$ cat config.mk
export PLATFORM = ihp-sg13g2
export DESIGN_NAME = decode_insn_queue_flat
export DESIGN_NICKNAME = d
export VERILOG_FILES = /design/src/rtl/decode_insn_queue_pkg.sv /design/src/rtl/decode_insn_queue_if.sv /design/src/rtl/decode_insn_queue.sv /design/src/flat_wrapper.sv
export SDC_FILE = /design/constraint.sdc
export NUM_CORES = 1
export LEC_CHECK = 0
export ABC_AREA = 1
export BUFFER_PORTS_ARGS = -buffer_cell sg13g2_buf_2
export CORE_MARGIN = 30
export CORE_UTILIZATION = 40
export DETAILED_ROUTE_END_ITERATION = 6
export HOLD_SLACK_MARGIN = 0.05
export MAX_ROUTING_LAYER = Metal4
export PLACE_DENSITY = 0.69
export SLEW_MARGIN = 10
export SYNTH_ARGS = -nofsm -noshare
export SYNTH_HDL_FRONTEND = slang
export SYNTH_SLANG_ARGS = --single-unit
$ cat constraint.sdc
create_clock -name clk -period 22.1 [get_ports clk]
set_clock_uncertainty 0.1 [all_clocks]
set_input_delay 4.42 -clock clk [delete_from_list [all_inputs] [get_ports clk]]
set_output_delay 4.42 -clock clk [all_outputs]
set_load 0.01 [all_outputs]
$ cat src/rtl/decode_insn_queue_pkg.sv
// Shared fetch/decode types for the instruction queue between fetch and decode.
// Field widths come from the machine-wide M_WIDTH and LG_PHT_SZ macros.
`ifndef M_WIDTH
`define M_WIDTH 32
`endif
`ifndef LG_PHT_SZ
`define LG_PHT_SZ 10
`endif

package decode_insn_queue_pkg;

    localparam int M_W   = `M_WIDTH;
    localparam int PHT_W = `LG_PHT_SZ;

    typedef struct packed {
        logic [31:0]      insn;
        logic [M_W-1:0]   pc;
        logic             pred;
        logic [PHT_W-1:0] pht_idx;
        logic [M_W-1:0]   pred_target;
    } fetch_entry_t;

    function automatic int af_level(input int lg_q_sz);
        return (1 << lg_q_sz) - 2;
    endfunction

endpackage

$ cat src/rtl/decode_insn_queue_if.sv
// Fetch-to-decode queue handshake bundle.
// slave = the queue itself, master = the fetch/decode side driving it.
interface decode_insn_queue_if #(
    parameter int LG_Q_SZ = 3,
    parameter int W       = decode_insn_queue_pkg::M_W
);
    localparam int PW = decode_insn_queue_pkg::PHT_W;

    logic             flush;
    logic             enq_valid;
    logic [31:0]      enq_insn;
    logic [W-1:0]     enq_pc;
    logic             enq_pred;
    logic [PW-1:0]    enq_pht_idx;
    logic [W-1:0]     enq_pred_target;
    logic             enq_ready;
    logic             almost_full;
    logic             deq_valid;
    logic             deq_ready;
    logic [31:0]      insn;
    logic [W-1:0]     pc;
    logic             insn_pred;
    logic [PW-1:0]    pht_idx;
    logic [W-1:0]     insn_pred_target;
    logic [LG_Q_SZ:0] occupancy;

    modport slave (
        input  flush, enq_valid, enq_insn, enq_pc, enq_pred,
        input  enq_pht_idx, enq_pred_target, deq_ready,
        output enq_ready, almost_full, deq_valid, insn, pc,
        output insn_pred, pht_idx, insn_pred_target, occupancy
    );

    modport master (
        output flush, enq_valid, enq_insn, enq_pc, enq_pred,
        output enq_pht_idx, enq_pred_target, deq_ready,
        input  enq_ready, almost_full, deq_valid, insn, pc,
        input  insn_pred, pht_idx, insn_pred_target, occupancy
    );

endinterface

$ cat src/rtl/decode_insn_queue.sv
// Circular instruction buffer between fetch and decode_riscv.
// Head outputs come straight from registered storage; no enq-to-deq bypass.
module decode_insn_queue
    import decode_insn_queue_pkg::*;
#(
    parameter int LG_Q_SZ = 3,
    parameter int W       = M_W
) (
    input  logic clk,
    input  logic reset,
    decode_insn_queue_if.slave q
);

    localparam int Q_SZ = 1 << LG_Q_SZ;

    typedef logic [LG_Q_SZ:0] ptr_t;

    fetch_entry_t r_mem [Q_SZ];
    ptr_t         r_head;
    ptr_t         r_tail;

    logic         w_empty;
    logic         w_full;
    logic         w_push;
    logic         w_pop;
    ptr_t         w_occ;
    fetch_entry_t w_enq_e;
    fetch_entry_t w_head_e;

    always_comb begin
        w_empty = (r_head == r_tail);
        w_full  = (r_head[LG_Q_SZ-1:0] == r_tail[LG_Q_SZ-1:0])
               && (r_head[LG_Q_SZ] != r_tail[LG_Q_SZ]);
        // flush wins over both sides of the handshake
        w_push  = q.enq_valid && !w_full && !q.flush;
        w_pop   = q.deq_ready && !w_empty && !q.flush;
        w_occ   = r_tail - r_head;
    end

    always_comb begin
        w_enq_e             = '0;
        w_enq_e.insn        = q.enq_insn;
        w_enq_e.pc          = q.enq_pc;
        w_enq_e.pred        = q.enq_pred;
        w_enq_e.pht_idx     = q.enq_pht_idx;
        w_enq_e.pred_target = q.enq_pred_target;
    end

    always_ff @(posedge clk or posedge reset) begin
        if (reset) begin
            for (int i = 0; i < Q_SZ; i++) begin
                r_mem[i] <= '0;
            end
        end else if (w_push) begin
            r_mem[r_tail[LG_Q_SZ-1:0]] <= w_enq_e;
        end
    end

    always_ff @(posedge clk or posedge reset) begin
        if (reset) begin
            r_head <= '0;
            r_tail <= '0;
        end else if (q.flush) begin
            r_head <= '0;
            r_tail <= '0;
        end else begin
            if (w_push) begin
                r_tail <= r_tail + ptr_t'(1);
            end
            if (w_pop) begin
                r_head <= r_head + ptr_t'(1);
            end
        end
    end

    assign w_head_e = r_mem[r_head[LG_Q_SZ-1:0]];

    assign q.enq_ready        = !w_full;
    assign q.deq_valid        = !w_empty;
    assign q.occupancy        = w_occ;
    assign q.almost_full      = (w_occ >= ptr_t'(af_level(LG_Q_SZ)));
    assign q.insn             = w_head_e.insn;
    assign q.pc               = w_head_e.pc;
    assign q.insn_pred        = w_head_e.pred;
    assign q.pht_idx          = w_head_e.pht_idx;
    assign q.insn_pred_target = w_head_e.pred_target;

    a_fetch_proto: assert property (@(posedge clk) disable iff (reset)
        !(q.enq_valid && !q.enq_ready && !q.flush))
        else $error("fetch pushed into a full instruction queue");

    a_occ_bound: assert property (@(posedge clk) disable iff (reset)
        w_occ <= ptr_t'(Q_SZ))
        else $error("instruction queue occupancy out of range");

endmodule

$ cat src/flat_wrapper.sv
// flat-port wrapper written by rule: the top's interface ports become plain ports
module decode_insn_queue_flat import decode_insn_queue_pkg::*;
#(
    parameter int LG_Q_SZ = 3,
    parameter int W       = M_W
)
  (clk, reset, q_flush, q_enq_valid, q_enq_insn, q_enq_pc, q_enq_pred, q_enq_pht_idx, q_enq_pred_target, q_deq_ready, q_enq_ready, q_almost_full, q_deq_valid, q_insn, q_pc, q_insn_pred, q_pht_idx, q_insn_pred_target, q_occupancy);
  decode_insn_queue_if #(.LG_Q_SZ(LG_Q_SZ), .W(W)) q_i ();
  input  logic clk;
  input  logic reset;
  input wire logic [$bits(q_i.flush)-1:0] q_flush;
  input wire logic [$bits(q_i.enq_valid)-1:0] q_enq_valid;
  input wire logic [$bits(q_i.enq_insn)-1:0] q_enq_insn;
  input wire logic [$bits(q_i.enq_pc)-1:0] q_enq_pc;
  input wire logic [$bits(q_i.enq_pred)-1:0] q_enq_pred;
  input wire logic [$bits(q_i.enq_pht_idx)-1:0] q_enq_pht_idx;
  input wire logic [$bits(q_i.enq_pred_target)-1:0] q_enq_pred_target;
  input wire logic [$bits(q_i.deq_ready)-1:0] q_deq_ready;
  output wire logic [$bits(q_i.enq_ready)-1:0] q_enq_ready;
  output wire logic [$bits(q_i.almost_full)-1:0] q_almost_full;
  output wire logic [$bits(q_i.deq_valid)-1:0] q_deq_valid;
  output wire logic [$bits(q_i.insn)-1:0] q_insn;
  output wire logic [$bits(q_i.pc)-1:0] q_pc;
  output wire logic [$bits(q_i.insn_pred)-1:0] q_insn_pred;
  output wire logic [$bits(q_i.pht_idx)-1:0] q_pht_idx;
  output wire logic [$bits(q_i.insn_pred_target)-1:0] q_insn_pred_target;
  output wire logic [$bits(q_i.occupancy)-1:0] q_occupancy;
  assign q_i.flush = q_flush;
  assign q_i.enq_valid = q_enq_valid;
  assign q_i.enq_insn = q_enq_insn;
  assign q_i.enq_pc = q_enq_pc;
  assign q_i.enq_pred = q_enq_pred;
  assign q_i.enq_pht_idx = q_enq_pht_idx;
  assign q_i.enq_pred_target = q_enq_pred_target;
  assign q_i.deq_ready = q_deq_ready;
  assign q_enq_ready = q_i.enq_ready;
  assign q_almost_full = q_i.almost_full;
  assign q_deq_valid = q_i.deq_valid;
  assign q_insn = q_i.insn;
  assign q_pc = q_i.pc;
  assign q_insn_pred = q_i.insn_pred;
  assign q_pht_idx = q_i.pht_idx;
  assign q_insn_pred_target = q_i.insn_pred_target;
  assign q_occupancy = q_i.occupancy;
  decode_insn_queue #(.LG_Q_SZ(LG_Q_SZ), .W(W)) u_core (.clk(clk), .reset(reset), .q(q_i));
endmodule
==> metrics.yaml, run 1 <==
run_status:
  status: "complete, but fails checks"
  violations: "max-fanout violations"
clock_tree:
  clk_latency_ns: 0.36
  cts.sinks: 864
  clockBufferDepth: 3
  cts_setup_buffers: 0
  cts_htree_levels: 4
  clock_tree.root_cell: "buf_16"
  worst_setup_hold_path_clk_slew_ns: 0.03
  cts_resized: 0
  cts_tree: "built"
  numCtsBuffers: 125
  postCtsHoldBufs: 0
logic_synthesis:
  ys.flop_type: "dfrbpq_1"
  syn-cell-area_sq_um: 84000
  ys_types: 27
  syn-num-nets: 5162
  yosysWarnings: 1
  seq_area_frac_synth_pct: 50.4
  syn_area_per_cell_sq_um: 16.6
  netlist_instances: 5050
  ys_ff_latch: 864
place:
  place_congestion: 0.617
  dp_hpwl_um: 150000
  portBuffers: 225
  placed_area_sq_um: 83000
detailed_routing:
  dr.pass1.iters: 5
  wl_um: 199000
  viasPerCell: 7.01
  via_count: 39400
  detail_route.wl_per_cell_um: 35.4
  drtIter0Drc: 2529
  route.metal3.wl_um: 92700
  metal4_length_um: 8840
  antenna_left: 0
  drt-metal2-wl_um: 97300
  drc: 0
power_and_ir_drop:
  powerDensity_nw_per_um2: 62.1
  p_sw_mw: 1.40
  p_sw_share_pct: 25.4
  clkPwrFrac_pct: 24.0
  power.total_mw: 5.52
  pwr-share-seq_pct: 53.7
  irDropWorstVdd_v: 0.00267
  p_int_mw: 4.11
  combPwrFrac_pct: 22.3
  p_leak_nw: 7990
worst_setup_path:
  required_ns: 17.58
  worstSetupStartpoint: "u_core.r_head[1]"
  r2r_slack_ns: 17.79
  path_class: "reg2out"
  rr_worst_depth: 18
  rr_startpoint: "u_core.r_head[0]"
  cp.arrival_ns: 3.22
  worstReg2RegEnd: "u_core.r_mem[767]"
  crit_end: "q_pc[4]"
  start_kind: "flop"
  crit_path_max_fanout: 8
  cp-end-kind: "output pin"
timing:
  fin_crit_ns: 7.74
  hold_viol: 0
  setup_tns_ns: 0
  slew-limit-headroom_pct: 67.6
  fin_hold_ws_ns: 0.183
  worstMarginPinSlew_ns: 0.813
  fin_crit_sh_pct: 35.0
  setup_viol: 0
  rsz0062_at_grt: "no"
  drv_fanout: 1
  drv_slew: 0
  fmax_ghz: 0.129
die:
  core_area_sq_um: 209000
  num_rows: 121
  die_w_um: 518
  num_tap_cells: 0
  dieArea_sq_um: 269000
  ios: 226
  die_height_um: 518
  start_util_pct: 40.1
final_layout:
  antennaDiodeCount: 0
  syn_to_final_growth_pct: 5.76
  drive_gt1_share_pct: 9.22
  register_area_sq_um: 42300
  final_cell_mix: "nand2_1, dfrbpq_1, buf_1, nand4_1, buf_2"
  fin_util_pct: 42.4
  fillCellCount: 12700
  nets: 5727
  final_area_sq_um: 88800
  final_common_cell: "nand2_1"
  multiInputGateArea_sq_um: 31400
grt:
  overflow: 0
  grt_pass1_wl_um: 298000
  grt_util_all_layers_pct: 12.9
  grt_max_degree: 17
  antenna_found_initial: 1
  first_global_vias: 39900
job:
  drv_cap: 0
min_path:
  hold_path_class: "reg2reg"
worst min path at each step:
stage                      startpoint           endpoint  slack (ns)  depth (start not counted)
floorplan           u_core.r_mem[307]  u_core.r_mem[307]        0.16                          2
global placement    u_core.r_mem[700]  u_core.r_mem[700]        0.17                          2
detailed placement  u_core.r_mem[821]  u_core.r_mem[821]        0.18                          2
CTS                 u_core.r_mem[821]  u_core.r_mem[821]        0.18                          2
global route        u_core.r_mem[722]  u_core.r_mem[722]        0.19                          2
finish              u_core.r_mem[269]  u_core.r_mem[269]        0.18                          2
layout make-up:
cell class | count | area share, %
Timing Repair Buffer | 1065 | 9.16
Inverter | 197 | 1.21
Clock buffer | 129 | 6.59
Multi-Input combinational cell | 3362 | 35.4
Sequential cell | 864 | 47.6
state kept, by name, indices dropped and copies added, names as in the netlist:
| register | count |
|---|---|
| u_core.r_mem | 856 |
| u_core.r_head | 4 |
| u_core.r_tail | 4 |
power groups by stage:
stage | sequential [mW] | combinational (mW) | clock (mW)
3_5_place_dp | 2.98 | 1.24 | 0
4_1_cts | 2.96 | 1.25 | 1.32
3_3_place_gp | 2.96 | 1.22 | 0
6_report | 2.96 | 1.23 | 1.32
5_1_grt | 2.99 | 1.37 | 1.37
2_1_floorplan | 3.05 | 0.811 | 0
kinds of logic after synthesis:
group | share of synthesized area [%]
xor+xnor | 0.156
simple gates | 27.0
mux | 2.01
flops | 50.4
buf+inv | 12.2
compound gates | 8.23
critical path, stage by stage (launching register included):
cell and delay [ns]:
dfrbpq_1 0.30, nand2_1 0.39, inv_1 0.25, buf_1 0.29
buf_1 0.21, buf_1 0.24, buf_1 0.24, buf_1 0.18
buf_1 0.20, buf_1 0.20, a221oi_1 0.11, a22oi_1 0.12
buf_2 0.12
metrics by stage:
step	setup WS, ns	cells
finish	14.36	5617
global route	13.94	5617
CTS	14.16	5617
detailed placement	14.63	5488
global placement	14.73	5488
floorplan	2.90	5050
synthesized netlist by cell type (all sizes together), types with 26 or more instances:
library cell	instances	area [sq um]
a221oi	149	2160
mux2	93	1690
buf	627	9150
nor2b	26	236
nand2	1635	12500
inv	197	1070
dfrbpq	864	42300
nand3	56	508
nand4	749	8150
o21ai	175	1590
nand2b	94	853
nor2	43	312
a21o	26	330
a22oi	117	1270
a21oi	172	1560
routing by layer:
layer / vias to the layer above / part of all wire (%) / GRT usage (%)
Metal5: - / 0 / -
Metal4: 0 / 4.4 / 0.216
Metal3: 1320 / 47 / 15.6
Metal2: 18800 / 49 / 22.1
Metal1: 19200 / - / -
Note: power is estimated with default switching activity, not from simulation.
==> inputs of run 2 (changes only) <==
- PLACE_DENSITY: 0.69 -> 0.71
- clock period: 22.1 -> 6.4 ns (I/O delays scaled with it)
==> run 2 against run 1 <==
  * The flow still finishes with violations (max-fanout violations)
  * Via count is 0.80% higher
  * Register-to-register slack lost 14 ns
  * Utilization hardly changed
  * Clock-buffer cell count up 1
  * Worst hold slack hardly changed
  * Critical path depth decreased by 2
  * Largest power group unchanged
  * Highest routed layer unchanged
==> metrics.yaml, run 2 (same netlist as run 1, synthesis figures left out) <==
run_status:
  status: "complete, but fails checks"
  violations: "max-fanout violations"
final_layout:
  final_cell_mix: "nand2_1, dfrbpq_1, buf_1, nand4_1, buf_2"
  largest_register_ffs: 856
  nets: 5730
  top_regs: "u_core.r_mem: 856 flops, u_core.r_head: 4 flops, u_core.r_tail: 4 flops"
  regMostFlops: "u_core.r_mem"
  fillCellCount: 12600
  drive_gt1_share_pct: 9.27
  antennaDiodeCount: 0
  final_common_cell: "nand2_1"
  syn_to_final_growth_pct: 5.86
place:
  portBuffers: 225
  dp_hpwl_um: 151000
  place_congestion: 0.619
detailed_routing:
  drc: 0
  wl_um: 200000
  dr.pass1.iters: 5
  antenna_left: 0
  via_count: 39700
  detail_route.wl_per_cell_um: 35.6
  viasPerCell: 7.06
  drtIter0Drc: 2718
clock_tree:
  clock_tree.root_cell: "buf_16"
  clockBufferDepth: 3
  cts_tree: "built"
  cts.sinks: 864
  cts_resized: 0
  postCtsHoldBufs: 0
  cts_htree_levels: 4
  numCtsBuffers: 126
  worst_setup_hold_path_clk_slew_ns: 0.03
  cts_setup_buffers: 0
  clk_latency_ns: 0.36
timing:
  fin_crit_ns: 4.25
  slew-limit-headroom_pct: 71.0
  rsz0062_at_grt: "no"
  setup_viol: 0
  drv_slew: 0
  worstMarginPinSlew_ns: 0.728
  hold_viol: 0
  setup_tns_ns: 0
  fmax_ghz: 0.235
  fin_crit_sh_pct: 66.4
  drv_fanout: 1
die:
  ios: 226
  die_height_um: 518
  core_area_sq_um: 209000
  num_rows: 121
  die_w_um: 518
  num_tap_cells: 0
  dieArea_sq_um: 269000
  start_util_pct: 40.1
worst_setup_path:
  crit_path_max_fanout: 8
  cp-end-kind: "output pin"
  start_kind: "flop"
  cp.arrival_ns: 2.87
  path_class: "reg2out"
  required_ns: 5.02
grt:
  first_global_vias: 39600
  grt_util_all_layers_pct: 13.0
  antenna_found_initial: 1
  grt_pass1_wl_um: 299000
  overflow: 0
  grt_max_degree: 17
power_and_ir_drop:
  p_sw_mw: 4.86
  p_leak_nw: 8000
  powerDensity_nw_per_um2: 215
  power.total_mw: 19.1
  combPwrFrac_pct: 22.4
  p_int_mw: 14.2
  p_sw_share_pct: 25.5
  clkPwrFrac_pct: 24.0
  irDropWorstVdd_v: 0.00779
  pwr-share-seq_pct: 53.6
min_path:
  hold_path_class: "reg2reg"
job:
  drv_cap: 0
[run 2: cell types whose count changed in the layout (fill, tap and decap cells not counted)]
cell    delta
buf_2      +1
buf_16     +1
inv_1      +1
inv_4      +1
buf_1      +1
[run 2: critical path: stages (launching register included)]
cell and delay [ns]:
dfrbpq_1 0.26, inv_1 0.19, nor2_1 0.48, buf_1 0.37, buf_1 0.26, buf_1 0.22
buf_1 0.19, buf_1 0.19, a221oi_1 0.12, a22oi_1 0.11, buf_2 0.11
[run 2: worst paths after layout]
path / start / to / cells after the start / slack [ns]
setup / recovery: u_core.r_head[1] / q_pc[12] / 10 / 2.15
hold / removal: u_core.r_mem[744] / u_core.r_mem[744] / 2 / 0.18
setup reg to reg: u_core.r_tail[0] / u_core.r_mem[488] / 10 / 3.54
hold reg to reg: u_core.r_mem[744] / u_core.r_mem[744] / 2 / 0.18
max in group asynchronous: reset / u_core.r_mem[130] / 9 / 3.41
min in group asynchronous: reset / u_core.r_mem[424] / 2 / 1.07
[run 2: final cells by class]
cell class / instances / area, sq um / area share, %
Timing Repair Buffer: 1067 / 8150 / 9.17
Sequential cell: 864 / 42300 / 47.6
Clock inverter: 2 / 10.9 / 0.0122
Multi-Input combinational cell: 3362 / 31400 / 35.4
Inverter: 197 / 1080 / 1.21
Clock buffer: 130 / 5900 / 6.63
[run 2: metal layers]
layer / track usage, % / vias to the layer above / wire length, um
Metal4: 0.280 / 0 / 9600
Metal3: 15.4 / 1371 / 91900
Metal2: 22.7 / 19100 / 98900
Metal5: - / - / 0
Metal1: - / 19300 / -
[run 2: power groups by stage]
| stage | combinational, mW | clock (mW) | sequential, mW |
|---|---|---|---|
| finish | 4.27 | 4.59 | 10.2 |
| floorplan | 2.80 | 0 | 10.2 |
| global placement | 4.21 | 0 | 10.2 |
| global route | 4.75 | 4.78 | 10.3 |
| CTS | 4.31 | 4.60 | 10.2 |
| detailed placement | 4.29 | 0 | 10.3 |
[run 2: per-stage QoR]
stage                     setup WS [ns]  std cells  utilization, %  hold WS, ns  cell area (sq um)
after detailed placement           2.48       5490            39.6        0.176              83000
after CTS                          1.96       5622            42.5        0.184              88900
after global placement             2.60       5490            39.6        0.172              83000
final                              2.15       5622            42.5        0.183              88900
after floorplan                    1.14       5050               -        0.162              84000
after global routing               1.75       5622            42.5        0.194              88900
==> inputs of run 3 (changes only) <==
- ABC_AREA: 1 -> 0
- PLACE_DENSITY: 0.71 -> 0.7
- clock period: 6.4 -> 4.14 ns (I/O delays scaled with it)
==> run 3 against run 2 <==
  * The run still ends with max-fanout violations unresolved
  * Final area is 11% lower
  * Worst hold slack better by 0.031 ns
  * Via count is 46% lower
  * First-iteration DRC count is 69% lower
  * Power is 27% higher
  * Non-clock buffer count is 457 lower
  * Clock-buffer cell count is 1 lower
  * Synthesized cell count is 52% lower
  * Sequential share of layout area is 5.6 points higher
  * Die area is 12% lower
  * Combinational power is 15% lower
  * Setup slack worse by 1.3 ns
==> metrics.yaml, run 3 <==
detailed_routing:
  viasPerCell: 7.51
  drt-metal2-wl_um: 74300
  via_count: 21500
  dr.pass1.iters: 5
  route.metal3.wl_um: 63200
  drtIter0Drc: 846
  detail_route.wl_per_cell_um: 48.4
  drc: 0
  wl_um: 138000
  metal4_length_um: 952
  antenna_left: 0
logic_synthesis:
  synth_area_leader_cell: "dfrbpq_1"
  synth_common_cells: "mux2_1, dfrbpq_1, mux4_1"
  netlist_instances: 2400
  syn-cell-area_sq_um: 72300
  syn_area_per_cell_sq_um: 30.1
  yosysWarnings: 1
  seq_area_frac_synth_pct: 58.6
  synth_top_area_share_pct: 58.6
  syn-num-nets: 2512
  ys.flop_type: "dfrbpq_1"
  ys_types: 28
  ys_ff_latch: 864
  synth.area.top_cells: "dfrbpq_1, mux2_1, mux4_1, buf_1, buf_8"
  yosysMostFrequentCell: "mux2_1"
timing:
  worstMarginPinSlew_ns: 0.936
  fin_ws_ns: 0.875
  fin_crit_sh_pct: 78.9
  hold_viol: 0
  drv_slew: 0
  fin_crit_ns: 3.26
  fmax_ghz: 0.306
  drv_fanout: 1
  fin_hold_ws_ns: 0.214
  rsz0062_at_grt: "no"
  setup_tns_ns: 0
  slew-limit-headroom_pct: 62.7
  setup_viol: 0
die:
  start_util_pct: 40.2
  dieArea_sq_um: 235000
  die_w_um: 485
  num_rows: 112
  num_tap_cells: 0
  ios: 226
  core_area_sq_um: 180000
  die_height_um: 485
clock_tree:
  clock_tree.root_cell: "buf_16"
  cts_htree_levels: 4
  cts_tree: "built"
  cts_setup_buffers: 0
  cts_resized: 0
  worst_setup_hold_path_clk_slew_ns: 0.03
  clk_latency_ns: 0.36
  numCtsBuffers: 125
  postCtsHoldBufs: 0
  cts.sinks: 864
  clockBufferDepth: 3
power_and_ir_drop:
  p_sw_share_pct: 17.6
  pwr-share-seq_pct: 56.3
  powerDensity_nw_per_um2: 305
  p_sw_mw: 4.27
  p_leak_nw: 6910
  p_int_mw: 20.0
  combPwrFrac_pct: 14.9
  power.total_mw: 24.2
  clkPwrFrac_pct: 28.8
  irDropWorstVdd_v: 0.00347
final_layout:
  fillCellCount: 9600
  final_common_cell: "mux2_1"
  top_regs: "u_core.r_mem: 856 flops, u_core.r_head: 4 flops, u_core.r_tail: 4 flops"
  final_area_sq_um: 79500
  drive_gt1_share_pct: 13.7
  final_cell_mix: "mux2_1, dfrbpq_1, buf_1, buf_2, mux4_1"
  fin_util_pct: 44.2
  regMostFlops: "u_core.r_mem"
  nets: 2970
  final_cell_count_no_fill: 2861
  syn_to_final_growth_pct: 10.1
  largest_register_ffs: 856
grt:
  grt_pass1_wl_um: 205000
  grt_max_degree: 17
  first_global_vias: 24500
  overflow: 0
  grt_util_all_layers_pct: 10.3
  antenna_found_initial: 1
place:
  pre_cts_ws_ns: 1.11
  dp_hpwl_um: 102000
  place_congestion: 0.631
  placed_cells: 2731
  placed_area_sq_um: 73700
  portBuffers: 225
run_status:
  violations: "max-fanout violations"
  status: "complete, but fails checks"
worst_setup_path:
  worstReg2RegEnd: "u_core.r_mem[673]"
  required_ns: 3.21
  crit_path_max_fanout: 8
  crit_buf_inv: 5
  cp-end-kind: "output pin"
  rr_startpoint: "u_core.r_head[2]"
  crit_chain: "buf_2 > buf_2 > buf_1 > buf_1 > mux4_1 > mux2_1 > buf_2"
  path_class: "reg2out"
  cpMostUsedCell: "buf_2"
  slowest_delay_ns: 0.37
  rr_worst_depth: 8
  start_kind: "flop"
  crit_slowest_cell: "buf_1"
  cp_top_family: "buffers and inverters"
  r2r_slack_ns: 1.46
  cp.arrival_ns: 2.34
min_path:
  hold_path_class: "reg2reg"
  min-delay-start: "u_core.r_mem[823]"
  hold_path_depth: 1
  hold_end: "u_core.r_mem[823]"
job:
  drv_cap: 0
run 3: layout make-up:
cell class | count | area [sq um] | share of cell area, %
Sequential cell | 864 | 42300 | 53.2
Multi-Input combinational cell | 1252 | 26400 | 33.2
Clock buffer | 129 | 5850 | 7.36
Timing Repair Buffer | 610 | 4940 | 6.21
Inverter | 5 | 39.9 | 0.0502
Antenna cell | 1 | 5.44 | 0.00684
run 3: logic make-up after synthesis:
group                     after synthesis  synth area share, %
buffers and inverters                 284                 4.91
and+or+nand+nor                        51                0.633
muxes                                1177                 35.5
xor gates and xnor gates               15                0.301
DFF                                   864                 58.6
AOI/OAI and AO/OA                       9                0.121
run 3: power groups by stage:
stage	logic, mW	clock network (mW)	registers (mW)
final	3.61	6.97	13.6
after global routing	3.87	7.28	13.7
after CTS	3.68	7.00	13.6
after detailed placement	3.66	0	13.7
after global placement	3.60	0	13.7
after floorplan	2.75	0	13.6
run 3: layer usage:
layer / global-route usage [%] / share of wire, %
Metal2: 18.1 / 54
Metal3: 12.4 / 46
Metal4: 0.0175 / 0.69
Metal5: - / 0
run 3: worst max-delay path by stage:
stage / startpoint / to / cells past startpoint
after floorplan: reset / u_core.r_head[0] / 1
after global placement: q_flush / u_core.r_mem[561] / 7
after detailed placement: q_enq_valid / u_core.r_mem[842] / 8
after CTS: u_core.r_head[0] / q_insn_pred_target[28] / 6
after global routing: u_core.r_head[0] / q_insn_pred_target[28] / 6
final: u_core.r_head[0] / q_pc[0] / 7
